===== src/rtl/alu_cmd_sequencer_if.sv =====
// Command, ALU-drive and result bundle between the command source/result consumer/ALU and the sequencer.
// The sequencer takes the slave view; the surrounding environment (producer, consumer, ALU) takes the master view.
interface alu_cmd_sequencer_if;
  logic        cmd_valid;
  logic        cmd_ready;
  logic [3:0]  cmd_op;
  logic [15:0] cmd_a;
  logic [15:0] cmd_b;
  logic        cmd_chain;

  logic [15:0] alu_a;
  logic [15:0] alu_b;
  logic [1:0]  alu_muxA;
  logic [3:0]  alu_muxB;
  logic [3:0]  alu_op;
  logic        alu_reset;
  logic [31:0] alu_result;

  logic        res_valid;
  logic        res_ready;
  logic [31:0] res_data;
  logic        res_err;
  logic [3:0]  res_op;

  modport master (
    output cmd_valid, cmd_op, cmd_a, cmd_b, cmd_chain, alu_result, res_ready,
    input  cmd_ready, alu_a, alu_b, alu_muxA, alu_muxB, alu_op, alu_reset,
           res_valid, res_data, res_err, res_op
  );

  modport slave (
    input  cmd_valid, cmd_op, cmd_a, cmd_b, cmd_chain, alu_result, res_ready,
    output cmd_ready, alu_a, alu_b, alu_muxA, alu_muxB, alu_op, alu_reset,
           res_valid, res_data, res_err, res_op
  );
endinterface


===== src/rtl/alu_cmd_sequencer.sv =====
// Buffers ALU commands, filters unexecutable ones, sequences the ALU and returns results in order.
// Legal command: 4 cycles pop-to-consume; rejected command: 2 cycles; cmd_ready is a registered !full.
module alu_cmd_sequencer #(
  parameter int DEPTH = 4
) (
  input  logic               clk,
  input  logic               reset,
  alu_cmd_sequencer_if.slave bus
);
  localparam int PW = (DEPTH > 1) ? $clog2(DEPTH) : 1;
  localparam int CW = PW + 1;
  localparam logic [CW-1:0] FULL_CNT = CW'(DEPTH);

  typedef struct packed {
    logic [3:0]  op;
    logic [15:0] a;
    logic [15:0] b;
    logic        chain;
  } cmd_t;

  typedef enum logic [1:0] {IDLE, ISSUE, CAPTURE, DONE} state_t;

  cmd_t          fifo_mem [DEPTH];
  cmd_t          wr_entry;
  cmd_t          head;
  logic [PW-1:0] wr_ptr;
  logic [PW-1:0] rd_ptr;
  logic [CW-1:0] count;
  logic [CW-1:0] count_nxt;
  logic          cmd_ready_q;
  logic          push;
  logic          pop;
  logic          empty;
  logic          err;
  logic [15:0]   eff_b;
  logic [15:0]   last_result;
  state_t        state;

  assign wr_entry      = {bus.cmd_op, bus.cmd_a, bus.cmd_b, bus.cmd_chain};
  assign head          = fifo_mem[rd_ptr];
  assign empty         = (count == '0);
  assign push          = bus.cmd_valid && cmd_ready_q;
  assign pop           = (state == IDLE) && !empty;
  assign bus.cmd_ready = cmd_ready_q;

  // Only the low half of the previous result can feed back as operand B.
  assign eff_b = head.chain ? last_result : head.b;
  assign err   = (head.op > 4'd12)
              || ((head.op == 4'd1) && (eff_b > head.a))
              || ((head.op == 4'd3) && (eff_b == 16'd0));

  always_comb begin
    count_nxt = count;
    unique case ({push, pop})
      2'b10:   count_nxt = count + CW'(1);
      2'b01:   count_nxt = count - CW'(1);
      default: count_nxt = count;
    endcase
  end

  always_ff @(posedge clk) begin
    if (push) begin
      fifo_mem[wr_ptr] <= wr_entry;
    end
  end

  always_ff @(posedge clk or posedge reset) begin
    if (reset) begin
      wr_ptr      <= '0;
      rd_ptr      <= '0;
      count       <= '0;
      cmd_ready_q <= 1'b0;
    end else begin
      if (push) begin
        wr_ptr <= wr_ptr + PW'(1);
      end
      if (pop) begin
        rd_ptr <= rd_ptr + PW'(1);
      end
      count       <= count_nxt;
      cmd_ready_q <= (count_nxt != FULL_CNT);
    end
  end

  // ALU operands are registered on the pop edge so they are stable for the whole ISSUE cycle.
  always_ff @(posedge clk or posedge reset) begin
    if (reset) begin
      state         <= IDLE;
      last_result   <= '0;
      bus.alu_a     <= '0;
      bus.alu_b     <= '0;
      bus.alu_muxA  <= 2'b01;
      bus.alu_muxB  <= 4'b0001;
      bus.alu_op    <= '0;
      bus.alu_reset <= 1'b1;
      bus.res_valid <= 1'b0;
      bus.res_data  <= '0;
      bus.res_err   <= 1'b0;
      bus.res_op    <= '0;
    end else begin
      unique case (state)
        IDLE: begin
          if (pop) begin
            if (err) begin
              bus.res_valid <= 1'b1;
              bus.res_err   <= 1'b1;
              bus.res_data  <= '0;
              bus.res_op    <= head.op;
              state         <= DONE;
            end else begin
              bus.alu_reset <= 1'b0;
              bus.alu_a     <= head.a;
              bus.alu_b     <= eff_b;
              bus.alu_op    <= head.op;
              bus.alu_muxA  <= 2'b10;
              bus.alu_muxB  <= 4'b0100;
              state         <= ISSUE;
            end
          end
        end
        ISSUE: begin
          bus.alu_muxA <= 2'b01;
          bus.alu_muxB <= 4'b0001;
          state        <= CAPTURE;
        end
        CAPTURE: begin
          bus.res_data  <= bus.alu_result;
          bus.res_err   <= 1'b0;
          bus.res_op    <= bus.alu_op;
          bus.res_valid <= 1'b1;
          last_result   <= bus.alu_result[15:0];
          state         <= DONE;
        end
        DONE: begin
          if (bus.res_ready) begin
            bus.res_valid <= 1'b0;
            bus.alu_reset <= 1'b1;
            state         <= IDLE;
          end
        end
        default: state <= IDLE;
      endcase
    end
  end
endmodule


===== src/flat_wrapper.sv =====
// flat-port wrapper written by rule: the top's interface ports become plain ports
module alu_cmd_sequencer_flat 
#(
  parameter int DEPTH = 4
)
  (clk, reset, bus_cmd_valid, bus_cmd_op, bus_cmd_a, bus_cmd_b, bus_cmd_chain, bus_alu_result, bus_res_ready, bus_cmd_ready, bus_alu_a, bus_alu_b, bus_alu_muxA, bus_alu_muxB, bus_alu_op, bus_alu_reset, bus_res_valid, bus_res_data, bus_res_err, bus_res_op);
  alu_cmd_sequencer_if bus_i ();
  input  logic clk;
  input  logic reset;
  input wire logic [$bits(bus_i.cmd_valid)-1:0] bus_cmd_valid;
  input wire logic [$bits(bus_i.cmd_op)-1:0] bus_cmd_op;
  input wire logic [$bits(bus_i.cmd_a)-1:0] bus_cmd_a;
  input wire logic [$bits(bus_i.cmd_b)-1:0] bus_cmd_b;
  input wire logic [$bits(bus_i.cmd_chain)-1:0] bus_cmd_chain;
  input wire logic [$bits(bus_i.alu_result)-1:0] bus_alu_result;
  input wire logic [$bits(bus_i.res_ready)-1:0] bus_res_ready;
  output wire logic [$bits(bus_i.cmd_ready)-1:0] bus_cmd_ready;
  output wire logic [$bits(bus_i.alu_a)-1:0] bus_alu_a;
  output wire logic [$bits(bus_i.alu_b)-1:0] bus_alu_b;
  output wire logic [$bits(bus_i.alu_muxA)-1:0] bus_alu_muxA;
  output wire logic [$bits(bus_i.alu_muxB)-1:0] bus_alu_muxB;
  output wire logic [$bits(bus_i.alu_op)-1:0] bus_alu_op;
  output wire logic [$bits(bus_i.alu_reset)-1:0] bus_alu_reset;
  output wire logic [$bits(bus_i.res_valid)-1:0] bus_res_valid;
  output wire logic [$bits(bus_i.res_data)-1:0] bus_res_data;
  output wire logic [$bits(bus_i.res_err)-1:0] bus_res_err;
  output wire logic [$bits(bus_i.res_op)-1:0] bus_res_op;
  assign bus_i.cmd_valid = bus_cmd_valid;
  assign bus_i.cmd_op = bus_cmd_op;
  assign bus_i.cmd_a = bus_cmd_a;
  assign bus_i.cmd_b = bus_cmd_b;
  assign bus_i.cmd_chain = bus_cmd_chain;
  assign bus_i.alu_result = bus_alu_result;
  assign bus_i.res_ready = bus_res_ready;
  assign bus_cmd_ready = bus_i.cmd_ready;
  assign bus_alu_a = bus_i.alu_a;
  assign bus_alu_b = bus_i.alu_b;
  assign bus_alu_muxA = bus_i.alu_muxA;
  assign bus_alu_muxB = bus_i.alu_muxB;
  assign bus_alu_op = bus_i.alu_op;
  assign bus_alu_reset = bus_i.alu_reset;
  assign bus_res_valid = bus_i.res_valid;
  assign bus_res_data = bus_i.res_data;
  assign bus_res_err = bus_i.res_err;
  assign bus_res_op = bus_i.res_op;
  alu_cmd_sequencer #(.DEPTH(DEPTH)) u_core (.clk(clk), .reset(reset), .bus(bus_i));
endmodule

===== config.mk =====
export PLATFORM = ihp-sg13g2
export DESIGN_NAME = alu_cmd_sequencer_flat
export DESIGN_NICKNAME = d
export VERILOG_FILES = /design/src/rtl/alu_cmd_sequencer_if.sv /design/src/rtl/alu_cmd_sequencer.sv /design/src/flat_wrapper.sv
export SDC_FILE = /design/constraint.sdc
export NUM_CORES = 1
export LEC_CHECK = 0
export BUFFER_PORTS_ARGS = -buffer_cell sg13g2_buf_2
export CELL_PAD_IN_SITES_DETAIL_PLACEMENT = 1
export CELL_PAD_IN_SITES_GLOBAL_PLACEMENT = 1
export CORE_MARGIN = 30
export CORE_UTILIZATION = 53
export DETAILED_ROUTE_END_ITERATION = 10
export GPL_TIMING_DRIVEN = 0
export PLACE_DENSITY_LB_ADDON = 0.25
export SLEW_MARGIN = 20
export SYNTH_ARGS = -nofsm -noshare
export SYNTH_HDL_FRONTEND = slang
export SYNTH_SLANG_ARGS = --single-unit

===== constraint.sdc =====
create_clock -name clk -period 6.01 [get_ports clk]
set_input_delay 0.3005 -clock clk [delete_from_list [all_inputs] [get_ports clk]]
set_output_delay 0.3005 -clock clk [all_outputs]
set_load 0.02 [all_outputs]

===== ihp-sg13g2_excerpts/config.mk =====
# Excerpt of ihp-sg13g2/config.mk
# A value set with ?= is a default, which the design's own settings replace.
export DONT_USE_CELLS += \
sg13g2_lgcp_1 \
sg13g2_sighold \
sg13g2_slgcp_1 \
sg13g2_dfrbp_2
export CORE_MARGIN ?= 17.5
export PLACE_DENSITY ?= 0.65
export MIN_ROUTING_LAYER    ?= Metal2
export MAX_ROUTING_LAYER    ?= Metal5

===== ihp-sg13g2_excerpts/tech.lef =====
# Excerpt of ihp-sg13g2/lef/sg13g2_tech.lef
LAYER Metal2
  TYPE ROUTING ;
  DIRECTION VERTICAL ;
  PITCH 0.48 ;
  WIDTH 0.20 ;
END Metal2
LAYER Metal3
  TYPE ROUTING ;
  DIRECTION HORIZONTAL ;
  PITCH 0.42 ;
  WIDTH 0.20 ;
END Metal3
LAYER Metal4
  TYPE ROUTING ;
  DIRECTION VERTICAL ;
  PITCH 0.48 ;
  WIDTH 0.20 ;
END Metal4
LAYER Metal5
  TYPE ROUTING ;
  DIRECTION HORIZONTAL ;
  PITCH 0.42 ;
  WIDTH 0.20 ;
END Metal5
# Excerpt of ihp-sg13g2/lef/sg13g2_stdcell.lef
SITE CoreSite
  CLASS CORE ;
  SIZE 0.48 BY 3.78 ;
END CoreSite

===== ihp-sg13g2_excerpts/setRC.tcl =====
# Excerpt of ihp-sg13g2/setRC.tcl
# Resistance in kohm and capacitance in pF, per um of wire. Final timing uses extracted values instead.
set_layer_rc -layer Metal2 -resistance 2.53519E-03 -capacitance 1.69121E-04
set_layer_rc -layer Metal3 -resistance 1.54329E-03 -capacitance 1.82832E-04
set_layer_rc -layer Metal4 -resistance 6.31424E-04 -capacitance 1.66454E-04
set_layer_rc -layer Metal5 -resistance 6.84051E-04 -capacitance 8.57431E-05
set_wire_rc -signal -resistance 2.07259E-03 -capacitance 1.73072E-04
set_wire_rc -clock -resistance 2.48603E-03 -capacitance 1.44812E-04

===== ihp-sg13g2_excerpts/cells.lib =====
/* Parts of the Liberty data used for synthesis and timing (excerpt, values as in the source).
   Cells: for some kinds of gate, the type with the most total area after synthesis of the first
   run. Some cells of the worst setup path after layout of the first run are included. Some of that
   path's arcs have their delay table, in full. Of an arc's conditions, only those that set its
   delay on the path are kept. Other cells, attributes and tables are omitted. */
/* ihp-sg13g2/lib/sg13g2_stdcell_typ_1p20V_25C.lib */
library (sg13g2_stdcell_typ_1p20V_25C) {
  delay_model : table_lookup;
  capacitive_load_unit (1,pf);
  leakage_power_unit : "1pW";
  time_unit : "1ns";
  voltage_unit : "1V";
  nom_temperature : 25;
  nom_voltage : 1.2;
  operating_conditions (sg13g2_stdcell_typ_1p20V_25C) {
    process : 1;
    temperature : 25;
    voltage : 1.2;
  }
  lu_table_template (TIMING_DELAY_7x7ds1) {
    variable_1 : input_net_transition;
    variable_2 : total_output_net_capacitance;
  }
  cell (sg13g2_and2_1) {
    area : 9.072;
    cell_leakage_power : 137.61;
    pin (X) {
      direction : "output";
      function : "(A*B)";
      timing () {
        related_pin : "B";
        timing_sense : positive_unate;
        timing_type : combinational;
        cell_rise (TIMING_DELAY_7x7ds1) {
          index_1 ("0.0186, 0.0966, 0.174, 0.3294, 0.6408, 1.263, 2.5074");
          index_2 ("0.001, 0.0234, 0.039, 0.0648, 0.108, 0.18, 0.3");
          values ( \
            "0.0708644, 0.139707, 0.183297, 0.254913, 0.374553, 0.573992, 0.906072", \
            "0.101782, 0.171414, 0.21506, 0.286705, 0.406499, 0.60576, 0.938076", \
            "0.12286, 0.19369, 0.237393, 0.309169, 0.428788, 0.628273, 0.960245", \
            "0.153264, 0.226618, 0.270243, 0.341977, 0.461873, 0.661303, 0.993491", \
            "0.194895, 0.275986, 0.319144, 0.390797, 0.510158, 0.709518, 1.04161", \
            "0.249501, 0.343695, 0.388548, 0.460117, 0.57928, 0.778562, 1.11102", \
            "0.321032, 0.436225, 0.485923, 0.559083, 0.679413, 0.879465, 1.2122" \
          );
        }
      }
    }
    pin (A) {
      direction : "input";
      capacitance : 0.00254256;
    }
    pin (B) {
      direction : "input";
      capacitance : 0.00253612;
    }
  }
  cell (sg13g2_buf_8) {
    area : 23.5872;
    cell_leakage_power : 692.69;
    pin (X) {
      direction : "output";
      function : "A";
    }
    pin (A) {
      direction : "input";
      capacitance : 0.00856578;
    }
  }
  cell (sg13g2_dfrbpq_1) {
    area : 48.9888;
    cell_leakage_power : 510.516;
    pin (Q) {
      direction : "output";
      function : "IQ";
    }
    pin (CLK) {
      direction : "input";
      capacitance : 0.00276968;
    }
    pin (D) {
      direction : "input";
      capacitance : 0.00141962;
    }
    pin (RESET_B) {
      direction : "input";
      capacitance : 0.00508666;
    }
    ff (IQ,IQN) {
      clear : "RESET_B'";
      clocked_on : "CLK";
      next_state : "D";
    }
  }
  cell (sg13g2_mux2_1) {
    area : 18.144;
    cell_leakage_power : 246.339;
    pin (X) {
      direction : "output";
      function : "(!S*A0)+(S*A1)";
    }
    pin (A0) {
      direction : "input";
      capacitance : 0.00278055;
    }
    pin (A1) {
      direction : "input";
      capacitance : 0.00288461;
    }
    pin (S) {
      direction : "input";
      capacitance : 0.00505031;
    }
  }
  cell (sg13g2_mux4_1) {
    area : 38.1024;
    pin (X) {
      direction : "output";
      function : "(A0*(!S0*!S1))+(A1*(S0*!S1))+(A2*(!S0*S1))+(A3*(S0*S1))";
      timing () {
        related_pin : "S0";
        timing_sense : positive_unate;
        timing_type : combinational;
        when : "(!A2 * A3 * S1)";
        cell_rise (TIMING_DELAY_7x7ds1) {
          index_1 ("0.0186, 0.0966, 0.174, 0.3294, 0.6408, 1.263, 2.5074");
          index_2 ("0.001, 0.0234, 0.039, 0.0648, 0.108, 0.18, 0.3");
          values ( \
            "0.120473, 0.201212, 0.245938, 0.31833, 0.438591, 0.638412, 0.971346", \
            "0.158619, 0.239544, 0.284612, 0.357111, 0.477384, 0.677227, 1.01079", \
            "0.187564, 0.270084, 0.315357, 0.387927, 0.508186, 0.708321, 1.04138", \
            "0.230923, 0.317411, 0.362997, 0.435976, 0.556406, 0.756398, 1.08933", \
            "0.294302, 0.388551, 0.435374, 0.508506, 0.629241, 0.828878, 1.16201", \
            "0.379656, 0.490892, 0.539744, 0.613962, 0.734719, 0.93428, 1.26718", \
            "0.489721, 0.62756, 0.683652, 0.761491, 0.883191, 1.08307, 1.41562" \
          );
        }
      }
    }
    pin (A0) {
      direction : "input";
      capacitance : 0.0027824;
    }
    pin (A1) {
      direction : "input";
      capacitance : 0.00275974;
    }
    pin (A2) {
      direction : "input";
      capacitance : 0.00278105;
    }
    pin (A3) {
      direction : "input";
      capacitance : 0.00284281;
    }
    pin (S0) {
      direction : "input";
      capacitance : 0.00824878;
    }
    pin (S1) {
      direction : "input";
      capacitance : 0.00501805;
    }
  }
  cell (sg13g2_o21ai_1) {
    area : 9.072;
    cell_leakage_power : 126.64;
    pin (Y) {
      direction : "output";
      function : "!((A1+A2)*B1)";
      timing () {
        related_pin : "A1";
        timing_sense : negative_unate;
        timing_type : combinational;
        cell_rise (TIMING_DELAY_7x7ds1) {
          index_1 ("0.0186, 0.0966, 0.174, 0.3294, 0.6408, 1.263, 2.5074");
          index_2 ("0.001, 0.0234, 0.039, 0.0648, 0.108, 0.18, 0.3");
          values ( \
            "0.0668415, 0.223627, 0.330984, 0.508018, 0.804765, 1.29807, 2.12143", \
            "0.0953483, 0.256032, 0.363672, 0.540956, 0.837477, 1.33134, 2.15476", \
            "0.113884, 0.283765, 0.391799, 0.569293, 0.86581, 1.36012, 2.18272", \
            "0.14018, 0.334521, 0.447091, 0.626565, 0.923634, 1.41808, 2.24234", \
            "0.177062, 0.419033, 0.545726, 0.737104, 1.04045, 1.5361, 2.35958", \
            "0.230108, 0.545586, 0.69841, 0.92049, 1.25197, 1.76604, 2.59242", \
            "0.311662, 0.729801, 0.929623, 1.20332, 1.59581, 2.17108, 3.04503" \
          );
        }
      }
    }
    pin (A1) {
      direction : "input";
      capacitance : 0.00337155;
    }
    pin (A2) {
      direction : "input";
      capacitance : 0.0033406;
    }
    pin (B1) {
      direction : "input";
      capacitance : 0.00320963;
    }
  }
}

== After elaboration in Yosys (flattened, before gate mapping) ==
Memory sizes are Yosys's and may differ from the RTL's.
Cells that the tools add are included.
W data, S select, Z words.

* Bitwise operators: 1
* $lt $le $gt $ge: 2
* Eq/ne operators: 12
* Reduce and logical (&&, ||, !) cells: 20
* Add/subtract/negate cells: 4
* Mux-type cells: 29

{| class="wikitable"
|+ Operators with widths
! operator !! number
|-
| $mux W32 || 2
|-
| $pmux W32 S2 || 1
|-
| $gt A16 B16 Y1 || 1
|-
| $logic_not A16 Y1 || 1
|-
| $mux W16 || 1
|-
| $mux W4 || 4
|-
| $pmux W4 S2 || 2
|-
| $mux W2 || 5
|-
| $reduce_and A3 Y1 || 3
|-
| $mux W1 || 8
|-
| $pmux W2 S4 || 1
|-
| $reduce_and A4 Y1 || 2
|-
| $eq A2 B2 Y1 const B || 3
|-
| $pmux W3 S2 || 1
|-
| $reduce_bool A2 Y1 || 3
|-
| $add A2 B1 Y2 const B || 2
|-
| $eq A2 B1 Y1 const B || 2
|-
| $eq A4 B1 Y1 const B || 1
|-
| $eq A4 B2 Y1 const B || 1
|-
| $gt A4 B4 Y1 const B || 1
|-
| $logic_and A1 B1 Y1 || 4
|-
| $ne A2 B1 Y1 const B || 2
|-
| $ne A2 B2 Y1 const B || 2
|-
| $pmux W1 S2 || 2
|-
| 12 further kinds || 13
|}

* Register bits after elaboration: 107
* Memory bits (writable): 148
* Word-level logic and storage cells: 85
* Memories: 1
* Input port bits: 73
* Output and inout port bits: 82

{| class="wikitable"
|+ Memories
! memory !! depth !! width !! read ports !! clocked after memory_dff !! write ports !! RTL line !! source
|-
| u_core.fifo_mem || 4 || 37 || 1 || 0 || 1 || alu_cmd_sequencer.sv:23 || <nowiki>cmd_t fifo_mem [DEPTH];</nowiki>
|}

== Logic depth before layout (Yosys ltp) ==
Gate-level depths: netlist of the first run.
An unclocked memory read counts as a cell.

* Word-level depth: 9
* Depth in mapped cells: 16
* Mapped depth without buffers: 9

== Least setup slack after synthesis of the first run ==
No wires, ideal clock.

* Kind: register to register
* Start point: register u_core.rd_ptr[0]
* End point: register u_core.bus.alu_a[0] (netlist name)
* Path slack: 4.035 ns
* Library setup time: 0.122 ns
* Path buffers: 6
* Clock period less this slack: 1.975 ns
* Arrival: 1.853 ns
* Cell stages (with the launch flop): 16
* Required time: 5.888 ns
* Path through: dfrbpq_1 buf_8 mux4_1 buf_8 buf_16 mux2_2 a22oi_1 and4_1 and4_1 a21oi_2 o21ai_1 and2_1 buf_8 buf_16 buf_16 mux2_1

* Cells in the longest elaborated chain, start to end: 8
* Elaborated cells between the ends (all ways): 13
* Those cells by class: order compare (2); eq/ne (2); mux (1); bitwise (1); reduce/logical (6); memory (1)

{| class="wikitable"
|+ Ends and longest elaborated chain
! item !! RTL line !! source
|-
| start: declaration || alu_cmd_sequencer.sv:27 || <nowiki>logic [PW-1:0] rd_ptr;</nowiki>
|-
| start signal: assignment || alu_cmd_sequencer.sv:78 || <nowiki>rd_ptr <= rd_ptr + PW'(1);</nowiki>
|-
| $mem_v2 Z4 W37 (*) || -- ||
|-
| $mux W16 || alu_cmd_sequencer.sv:47 || <nowiki>assign eff_b = head.chain ? last_result : head.b;</nowiki>
|-
| $gt A16 B16 Y1 || alu_cmd_sequencer.sv:49 || <nowiki>|| ((head.op == 4'd1) && (eff_b > head.a))</nowiki>
|-
| $logic_and A1 B1 Y1 || alu_cmd_sequencer.sv:49 ||
|-
| $logic_or A1 B1 Y1 || alu_cmd_sequencer.sv:49 ||
|-
| $logic_or A1 B1 Y1 || alu_cmd_sequencer.sv:50 || <nowiki>|| ((head.op == 4'd3) && (eff_b == 16'd0));</nowiki>
|-
| $not A1 Y1 (no line) || -- ||
|-
| $reduce_and A3 Y1 (no line) || -- ||
|}

Every way passes the cells marked *; elsewhere a longest branch is shown, timed or not.
A chain may end at the register's enable or synchronous reset.

== Final worst setup path of the first run ==
* Start point: register u_core.rd_ptr[0]
* End point: register u_core.bus.alu_a[0] (netlist name)

* Cells in the longest elaborated chain, start to end: 8
* Elaborated cells between the ends (all ways): 13
* Those cells by class: order compare (2); eq/ne (2); mux (1); bitwise (1); reduce/logical (6); memory (1)

{| class="wikitable"
|+ Ends and longest elaborated chain
! item !! RTL line
|-
| $mem_v2 Z4 W37 (*) || --
|-
| $mux W16 || alu_cmd_sequencer.sv:47
|-
| $gt A16 B16 Y1 || alu_cmd_sequencer.sv:49
|-
| $logic_and A1 B1 Y1 || alu_cmd_sequencer.sv:49
|-
| $logic_or A1 B1 Y1 || alu_cmd_sequencer.sv:49
|-
| $logic_or A1 B1 Y1 || alu_cmd_sequencer.sv:50
|-
| $not A1 Y1 (no line) || --
|-
| $reduce_and A3 Y1 (no line) || --
|}

Marked as above.

== The excerpt's cells in the synthesized netlist of the first run ==
{| class="wikitable"
|+ Instances and area
! cell type !! number !! total area (µm²)
|-
| dfrbpq_1 || 251 || 12296.2
|-
| mux2_1 || 231 || 4191.3
|-
| mux4_1 || 38 || 1447.9
|-
| and2_1 || 40 || 362.9
|-
| o21ai_1 || 28 || 254.0
|-
| buf_8 || 10 || 235.9
|-
| other types (30) || 246 || 2418.3
|-
| all cells || 844 || 21206.4
|}

== Cell delays on the worst setup path of the routed design of the first run ==
Loads are pin plus wire capacitance. Wire resistance can move a delay away from a plain table lookup.

* Kind: register to register
* Launch clock arrival: 0.2905 ns

{| class="wikitable"
|+ Arc by arc
! cell type !! timing arc !! edge in and out !! wire delay to the input (ns) !! input slew (ns) !! output load (pF) !! arc delay (ns)
|-
| dfrbpq_1 || CLK -> Q || rise -> rise || 0.0000 || 0.0244 || 0.0094 || 0.1836
|-
| buf_8 || A -> X || rise -> rise || 0.0001 || 0.0479 || 0.0488 || 0.0884
|-
| buf_8 || A -> X || rise -> rise || 0.0005 || 0.0372 || 0.0348 || 0.0780
|-
| buf_1 || A -> X || rise -> rise || 0.0004 || 0.0304 || 0.1061 || 0.3484
|-
| buf_8 || A -> X || rise -> rise || 0.0021 || 0.4338 || 0.0562 || 0.1941
|-
| buf_1 || A -> X || rise -> rise || 0.0009 || 0.0553 || 0.1203 || 0.3984
|-
| mux4_1 || S0 -> X || rise -> rise || 0.0043 || 0.4907 || 0.0306 || 0.3753
|-
| inv_1 || A -> Y || rise -> fall || 0.0009 || 0.1436 || 0.0100 || 0.0833
|-
| a22oi_1 || A2 -> Y || fall -> rise || 0.0001 || 0.0594 || 0.0060 || 0.1064
|-
| and4_1 || D -> X || rise -> rise || 0.0001 || 0.0951 || 0.0062 || 0.1863
|-
| o21ai_1 || B1 -> Y || rise -> fall || 0.0000 || 0.0495 || 0.0046 || 0.0550
|-
| a21o_1 || A1 -> X || fall -> fall || 0.0000 || 0.0496 || 0.0112 || 0.1328
|-
| o21ai_1 || A1 -> Y || fall -> rise || 0.0002 || 0.0503 || 0.0114 || 0.1517
|-
| and2_1 || B -> X || rise -> rise || 0.0001 || 0.1444 || 0.0110 || 0.1462
|-
| buf_8 || A -> X || rise -> rise || 0.0002 || 0.0578 || 0.0387 || 0.0896
|-
| buf_16 || A -> X || rise -> rise || 0.0003 || 0.0331 || 0.0211 || 0.0669
|-
| buf_1 || A -> X || rise -> rise || 0.0003 || 0.0199 || 0.0788 || 0.2696
|-
| buf_16 || A -> X || rise -> rise || 0.0013 || 0.3238 || 0.0233 || 0.1571
|-
| buf_1 || A -> X || rise -> rise || 0.0002 || 0.0344 || 0.0644 || 0.2357
|-
| mux2_1 || S -> X || rise -> fall || 0.0004 || 0.2662 || 0.0032 || 0.2178
|}

* Arrival: 3.8679 ns
* Required time: 6.1828 ns
* Path slack: 2.3149 ns

==> impl_metrics.ini, run 1 <==
[drt]
drcViolationCount = 0
drt_iter0_drc = 340
finalWirelength_mm = 46.3
route.vias.total = 7572
vias_per_cell = 6.07
final_antenna_net_count = 0
first_pass_iters = 4
wl_per_cell_microns = 37.1

[worst_setup_path]
cp-end-kind = flop
cp-start-kind = flop
crit_required_ps = 6180
path_class = reg2reg
worstPathArrival_ps = 3870
path_max_fanout = 8
rr_worst_depth = 19

[logic_synthesis]
syn_avg_cell_area_sq_um = 25.1
ys_seq_area_share_pct = 58.0
ys_top_cells_by_area = dfrbpq_1 (58%), mux2_1 (20%), mux4_1 (6.8%), and2_1 (1.7%), o21ai_1 (1.2%)
ys_warn_count = 1
ys.flop_type = dfrbpq_1
syn_inst = 844
synth_most_common_cell = dfrbpq_1
yosys_register_bits = 251
synth_top_area_share_pct = 58.0
synth_top_area_cell = dfrbpq_1
netlist_area_sq_um = 21200
yosys-top-cells-count = dfrbpq_1 (251), mux2_1 (231), inv_1 (41)
synthDistinctLibCells = 36

[global_route]
grtUsagemetal4_pct = 0.0754
gr-usage-all-layers_pct = 8.86
antenna_found_initial = 0
gr-usage-metal3_pct = 14.0
metal2_usage_pct = 22.2
grt_pass1_wl_mm = 68.0
grt_max_degree = 9
grt-ovfl-total = 0
grt_pass1_vias = 8428
busiest_layer = Metal2

[timing]
max_freq_mhz = 271
slew_headroom_pct = 80.4
skew_ps = 8.65
fin_setup_tns_ps = 0
min_period_ps = 3700
period_share_pct = 61.5
setup_viol = 0
holdWs_ps = 192
fanout_violations = 0
grt_setup_unrepaired = false
drv_slew = 0
finalHoldViolations = 0
tightest_slew_ps = 491

[power_and_ir_drop]
leakagePower_nw = 924
p_per_area_nw_per_um2 = 321
finalPower_mw = 8.28
ir_drop_mv = 7.39

[floorplan]
rows = 52
core_area_sq_um = 39200
die_area_sq_um = 67600
nWellTaps = 0
pin_count = 155
initial_core_util_pct = 54.0
die_w_microns = 260
die_h_microns = 260

[clock_network]
postCtsSetupBuffers = 0
cts.sinks = 251
clock_latency_ps = 290
cts_hold_buf = 0
cts-buffers-inserted = 41
cts_buffer_depth = 3
post_cts_resized = 0
cts_tree = done
htree_levels = 3
clk_pin_slew_worst_paths_ps = 30
cts_root_buffer = buf_8

[run_status]
outcome = completed

[place]
globalplace.congestion = 0.553
io_buffers = 152
placedCellCount = 1205
hpwlAfterDp_mm = 36.5

[cells_and_area]
diodes = 0
layout.nets = 1321
syn_to_final_growth_pct = 21.7
drive_gt1_share_pct = 18.2
fin_cells = 1247

[min_path]
hp-class = in2reg
holdPathStages = 3

[run]
cap_violations = 0
flip-flops by register name (all words and copies together), names as in the netlist:
| register | cells |
|---|---|
| u_core.bus.cmd_ready | 1 |
| u_core.wr_ptr | 2 |
| u_core.last_result | 16 |
| u_core.bus.alu_op | 4 |
| u_core.count | 3 |
| u_core.bus.res_valid | 1 |
| u_core.bus.alu_muxA | 2 |
| u_core.bus.res_data | 32 |
| u_core.bus.alu_reset | 1 |
| u_core.bus.alu_a | 16 |
| u_core.bus.res_op | 4 |
| u_core.state | 2 |
| u_core.fifo_mem | 148 |
| u_core.bus.res_err | 1 |
| u_core.bus.alu_b | 16 |
| u_core.rd_ptr | 2 |
worst max-delay path, stage by stage (launching register included):
cell and delay [ps]:
dfrbpq_1 180, buf_8 90, buf_8 80, buf_1 350, buf_8 190, buf_1 400, mux4_1 380, inv_1 80
a22oi_1 110, and4_1 190, o21ai_1 60, a21o_1 130, o21ai_1 150, and2_1 150, buf_8 90, buf_16 70
buf_1 270, buf_16 160, buf_1 240, mux2_1 220
path summary, 6_finish.rpt:
check / from / to / slack, ps
worst min register to register: u_core.bus.res_err / u_core.bus.res_err / 300
worst max-delay path: u_core.rd_ptr[0] / u_core.bus.alu_a[0] / 2310
min in group asynchronous: reset / u_core.bus.alu_b[2] / 510
max in group asynchronous: reset / u_core.bus.cmd_ready / 4640
worst max register to register: u_core.rd_ptr[0] / u_core.bus.alu_a[0] / 2310
worst min-delay path: bus_cmd_a[2] / u_core.fifo_mem[2][19] / 190
where the power goes:
part           switching, mW  internal (mW)  total, mW
clock network          0.478          0.906       1.38
registers              0.309           3.44       3.75
logic                   1.50           1.65       3.15
total                   2.28           6.00       8.28
per-stage QoR:
stage	area, sq um	utilization [%]	setup WS (ps)
2_1_floorplan	22300	-	3730
3_3_place_gp	23700	60.3	2940
3_5_place_dp	24100	61.4	2350
4_1_cts	25800	65.8	2350
5_1_grt	25800	65.8	2160
6_report	25800	65.8	2310
cells by family after synthesis:
kind of cell / after synthesis / synth area share, %
and+or+nand+nor: 145 / 6.06
buffers and inverters: 94 / 4.60
xor gates and xnor gates: 19 / 1.30
DFF: 251 / 58.0
muxes: 275 / 27.2
other: 2 / 0.0684
AOI/OAI and AO/OA: 58 / 2.83
layer usage:
layer   wire length [microns]  share of wire, %  vias to the layer above
Metal5                      0                 0                        -
Metal1                      -                 -                     3898
Metal3                  20500                44                       89
Metal4                    750               1.6                        0
Metal2                  25100                54                     3585
cells in the final DEF, fill, tap and decap left out, drive strengths merged, types with 5 or more instances in the layout:
| cell | synthesis | routed |
|---|---|---|
| dfrbpq | 251 | 251 |
| and2 | 40 | 40 |
| mux2 | 237 | 237 |
| a22oi | 8 | 8 |
| nand2b | 5 | 5 |
| nand2 | 31 | 31 |
| o21ai | 28 | 28 |
| xnor2 | 16 | 16 |
| a21o | 6 | 6 |
| a221oi | 5 | 5 |
| tiehi | 1 | 148 |
| inv | 41 | 41 |
| mux4 | 38 | 38 |
| or3 | 5 | 5 |
| nand3 | 12 | 12 |
| nor2 | 25 | 25 |
| or2 | 5 | 5 |
| buf | 53 | 308 |
| nor3 | 7 | 7 |
| a21oi | 11 | 11 |
cell type report:
| cell class | count | area (sq um) |
|---|---|---|
| Inverter | 41 | 223 |
| Multi-Input combinational cell | 497 | 7920 |
| Buffer | 53 | 753 |
| Clock buffer | 42 | 1710 |
| Timing Repair Buffer | 213 | 1820 |
| Sequential cell | 251 | 12300 |
| Tie cell | 150 | 1090 |
| Fill cell | 2152 | 13400 |
Power figures use the tool's default switching activity.
==> inputs of run 2 (changes only) <==
Settings changed: CORE_UTILIZATION 53 to 44.
Clock period 6.01 ns to 3.04 ns, I/O delays scaled along.
==> run 2 against run 1 <==
Setup slack worse by 2100 ps. Register-to-register slack worse by 2100 ps. Sequential share of layout area is 0.13 points lower. Clock power is 99% higher. Combinational power is 97% higher. Non-clock buffer count is 3 higher. Die area is 16% higher. Highest routed layer unchanged.
==> impl_metrics.ini, run 2 (synthesized netlist as in run 1, its figures left out) <==
[place]
io_buffers = 152
hpwlAfterDp_mm = 36.9
globalplace.congestion = 0.554
place_area_sq_um = 24100
placedCellCount = 1204

[drt]
dr_wl_metal4_microns = 502
drcViolationCount = 0
wl_metal3_mm = 21.7
finalWirelength_mm = 46.1
drt_iter0_drc = 316
first_pass_iters = 4
wl_per_cell_microns = 36.8
final_antenna_net_count = 0
wl_metal2_mm = 23.8
route.vias.total = 7446
vias_per_cell = 5.96

[power_and_ir_drop]
ir_drop_mv = 4.80
leakagePower_nw = 1470
p_per_area_nw_per_um2 = 631

[global_route]
antenna_found_initial = 0
grt_pass1_vias = 8493
grt_pass1_wl_mm = 67.4
grt-ovfl-total = 0
gr-usage-all-layers_pct = 7.73
grt_max_degree = 9

[clock_network]
cts-buffers-inserted = 41
cts.sinks = 251
cts_buffer_depth = 3
clk_pin_slew_worst_paths_ps = 30
cts_tree = done
cts_root_buffer = buf_8
clock_latency_ps = 300
htree_levels = 3
cts_hold_buf = 0

[floorplan]
die_h_microns = 280
nWellTaps = 0
pin_count = 155
core_area_sq_um = 48000
rows = 58
initial_core_util_pct = 44.2
die_area_sq_um = 78100
die_w_microns = 280

[timing]
drv_slew = 0
grt_setup_unrepaired = false
fanout_violations = 0
setup_viol = 0
skew_ps = 7.28
tightest_slew_ps = 373
fin_setup_tns_ps = 0
finalHoldViolations = 0
max_freq_mhz = 352
min_period_ps = 2840
period_share_pct = 93.4
holdWs_ps = 48.2
slew_headroom_pct = 85.1

[cells_and_area]
fin_cells = 1250
largest_register_ffs = 148
diodes = 0
final_cell_mix = dfrbpq_1 (251), mux2_1 (230), buf_2 (160), tiehi (148), buf_1 (83)
fillers = 2870
top_register = u_core.fifo_mem
reg.largest.list = u_core.fifo_mem: 148 flops, u_core.bus.res_data: 32 flops
multi_input_area_sq_um = 7920
syn_to_final_growth_pct = 22.1
mostFrequentLayoutCell = dfrbpq_1
postLayoutCellArea_sq_um = 25900
regArea_sq_um = 12300
drive_gt1_share_pct = 19.2
layout.nets = 1324

[worst_setup_path]
cp-end-kind = flop
path_max_fanout = 8
crit_required_ps = 3220
ff2ff_setup_slack_ps = 200
cp-start-kind = flop
worstPathArrival_ps = 3020
path_class = reg2reg

[min_path]
hp-class = in2reg

[run]
cap_violations = 0

[run_status]
outcome = completed
==> run 2: cell types whose count changed in the layout (fill, tap and decap cells not counted), sizes merged <==
cell / delta
buf: +3
==> run 2: metrics by stage <==
stage	power [mW]	setup WS, ps	utilization, %
6_report	16.3	201	53.9
5_1_grt	17.1	1.15	53.9
4_1_cts	16.4	28.9	53.8
3_5_place_dp	13.6	-665	50.2
3_3_place_gp	13.3	50.7	49.3
2_1_floorplan	11.7	908	-
==> run 2: worst paths after layout <==
path	startpoint	end	cells after the start
max in group asynchronous	reset	u_core.bus.res_data[0]	6
hold / removal	bus_cmd_a[10]	u_core.fifo_mem[2][27]	3
setup reg to reg	u_core.rd_ptr[0]	u_core.bus.alu_op[0]	21
min in group asynchronous	reset	u_core.bus.alu_b[3]	3
setup / recovery	u_core.rd_ptr[0]	u_core.bus.alu_op[0]	21
hold reg to reg	u_core.bus.res_err	u_core.bus.res_err	2
==> run 2: layout make-up <==
cell class              instances  area share [%]
plain buffers                  53            2.91
clock buffers                  42            6.60
inverters                      41           0.862
multi-input cells             497            30.6
flip-flops and latches        251            47.5
tie cells                     150            4.21
repair buffers                216            7.31
==> run 2: repair_timing <==
action	CTS	global route
resized for setup	12	6
pin swaps	0	1
gates cloned	0	0
setup buffers	0	4
setup endpoints to repair	58	9
==> run 2: routing by layer <==
metal	track usage (%)	part of all wire, %	vias to the layer above
Metal1	-	-	3906
Metal4	0.0166	1.1	0
Metal2	18.5	52	3476
Metal5	0	0	-
Metal3	13.0	47	64
==> run 2: report_power, final <==
| part | internal [mW] | switching (mW) |
|---|---|---|
| Sequential | 6.81 | 0.592 |
| Clock | 1.79 | 0.954 |
| Combinational | 3.29 | 2.90 |
==> run 2: worst max-delay path, stage by stage (launching register included) <==
cell and delay, ps:
dfrbpq_1 180, buf_8 90, mux4_1 220, buf_8 80, buf_4 130, buf_16 90
buf_2 150, buf_16 110, buf_1 150, and2_1 120, a221oi_1 70, nand3b_1 130
nand4_1 80, a21oi_2 70, o21ai_1 170, and2_1 150, buf_8 90, buf_16 70
buf_4 130, buf_16 90, buf_2 150, mux2_1 190
==> inputs of run 3 (changes only) <==
Settings changed: CTS_BUF_LIST from default to sg13g2_buf_16.
==> run 3 against run 2 <==
Final cell count is 0.16% lower. Worst hold slack better by 41 ps. Sequential share of layout area decreased by 0.34 points. Setup slack got worse by 22 ps. Via count about the same. Maximum frequency fell by 0.76%. Critical path type unchanged. Critical endpoint is now u_core.bus.alu_a[15]. Largest cell class unchanged.
==> impl_metrics.ini, run 3 (synthesized netlist as in run 1, its figures left out) <==
[run]
cap_violations = 0

[power_and_ir_drop]
ir_drop_mv = 4.83
leakagePower_nw = 1470
finalPower_mw = 16.6
p_per_area_nw_per_um2 = 637

[clock_network]
cts_root_buffer = buf_16
htree_levels = 3
cts-buffers-inserted = 41
cts_buffer_depth = 3
cts.sinks = 251
clk_pin_slew_worst_paths_ps = 20
cts_hold_buf = 0
cts_tree = done
clock_latency_ps = 260

[place]
io_buffers = 152
hpwlAfterDp_mm = 36.9
globalplace.congestion = 0.554

[drt]
finalWirelength_mm = 46.4
vias_per_cell = 5.97
final_antenna_net_count = 0
drcViolationCount = 0
route.vias.total = 7445
drt_iter0_drc = 303
wl_per_cell_microns = 37.2
wl_metal3_mm = 21.9
first_pass_iters = 4
wl_metal2_mm = 24.2
dr_wl_metal4_microns = 293

[timing]
period_share_pct = 94.1
tightest_slew_ps = 376
min_period_ps = 2860
drv_slew = 0
grt_setup_unrepaired = false
max_freq_mhz = 350
slew_headroom_pct = 85.0
skew_ps = 7.96
setup_viol = 0
finalHoldViolations = 0
fanout_violations = 0

[global_route]
antenna_found_initial = 0
grt_max_degree = 9
grt_pass1_vias = 8511
grt_pass1_wl_mm = 67.7
grt-ovfl-total = 0
gr-usage-all-layers_pct = 7.77

[cells_and_area]
regArea_sq_um = 12300
reg.largest.list = u_core.fifo_mem: 148 flops, u_core.bus.res_data: 32 flops
syn_to_final_growth_pct = 22.9
fillers = 2850
largest_register_ffs = 148
layout.nets = 1322
diodes = 0
mostFrequentLayoutCell = dfrbpq_1
top_register = u_core.fifo_mem
drive_gt1_share_pct = 19.2
multi_input_area_sq_um = 7920
final_cell_mix = dfrbpq_1 (251), mux2_1 (231), buf_2 (159), tiehi (148), buf_1 (81)
final_util_pct = 54.3

[worst_setup_path]
path_delay_family = buffers and inverters
critPathBufInv = 10
crit_required_ps = 3180
cp-start-kind = flop
cp-end-kind = flop
path_class = reg2reg
critPathMaxStageDelay_ps = 270
worstPathArrival_ps = 3000
path_max_fanout = 8
cp_cell_sequence = buf_8, mux4_1, buf_8, buf_4, buf_16, buf_2, mux2_2, a22oi_1, and4_1, and4_1, a21oi_2, o21ai_1, and2_1, buf_8, buf_16, buf_4, buf_16, buf_2, mux2_1
worst_path_max_delay_cell = mux2_2

[floorplan]
die_area_sq_um = 78100
initial_core_util_pct = 44.2
die_h_microns = 280
core_area_sq_um = 48000
rows = 58
nWellTaps = 0
die_w_microns = 280
pin_count = 155

[min_path]
hp-class = in2reg

[run_status]
outcome = completed
run 3: changes by cell type in the layout (fill, tap and decap cells not counted), sizes merged:
| cell | delta |
|---|---|
| buf | -2 |
run 3: metal layers:
metal   vias to the layer above  part of all wire [%]  GRT usage [%]
Metal1                     3902                     -              -
Metal2                     3505                    52           18.5
Metal3                       38                    47           13.1
Metal4                        0                  0.63         0.0498
Metal5                        -                     0              0
run 3: report_power, final:
| part | total (mW) | internal [mW] | switching (mW) |
|---|---|---|---|
| Combinational | 6.21 | 3.28 | 2.93 |
| Sequential | 7.40 | 6.81 | 0.590 |
| Clock | 3.00 | 2.01 | 0.990 |
| Total | 16.6 | 12.1 | 4.51 |
run 3: worst paths after layout:
path	startpoint	end	slack (ps)	cells after the start
min	bus_cmd_a[9]	u_core.fifo_mem[0][26]	90	3
min in group asynchronous	reset	u_core.count[1]	360	3
max reg2reg	u_core.rd_ptr[0]	u_core.bus.alu_a[15]	180	19
max	u_core.rd_ptr[0]	u_core.bus.alu_a[15]	180	19
min reg2reg	u_core.bus.res_err	u_core.bus.res_err	300	2
max in group asynchronous	reset	u_core.bus.res_data[0]	1970	6
run 3: final cells by class:
type,count,area share (%)
Sequential cell,251,47.2
Timing Repair Buffer,214,7.22
Multi-Input combinational cell,497,30.4
Clock buffer,42,7.31
Tie cell,150,4.18
Buffer,53,2.89
Inverter,41,0.856
run 3: stage by stage:
stage	setup slack, ps	setup TNS (ps)	instances	area (sq um)	hold slack (ps)
floorplan	908	0	992	22300	248
global placement	50.7	0	1144	23700	289
detailed placement	-665	-16510	1204	24100	292
CTS	37.4	0	1246	26000	59.8
global route	16.3	0	1248	26100	52.8
finish	179	0	1248	26100	89.4
run 3: tightest hold or removal path: stages:
cell	delay [ps]
buf_2	70
nand2_1	40
o21ai_1	40
run 3: timing repair:
action	CTS	global route
setup endpoints to repair	57	10
setup buffers	0	2
pin swaps	0	1
gates resized for setup	12	6
gates cloned	0	0
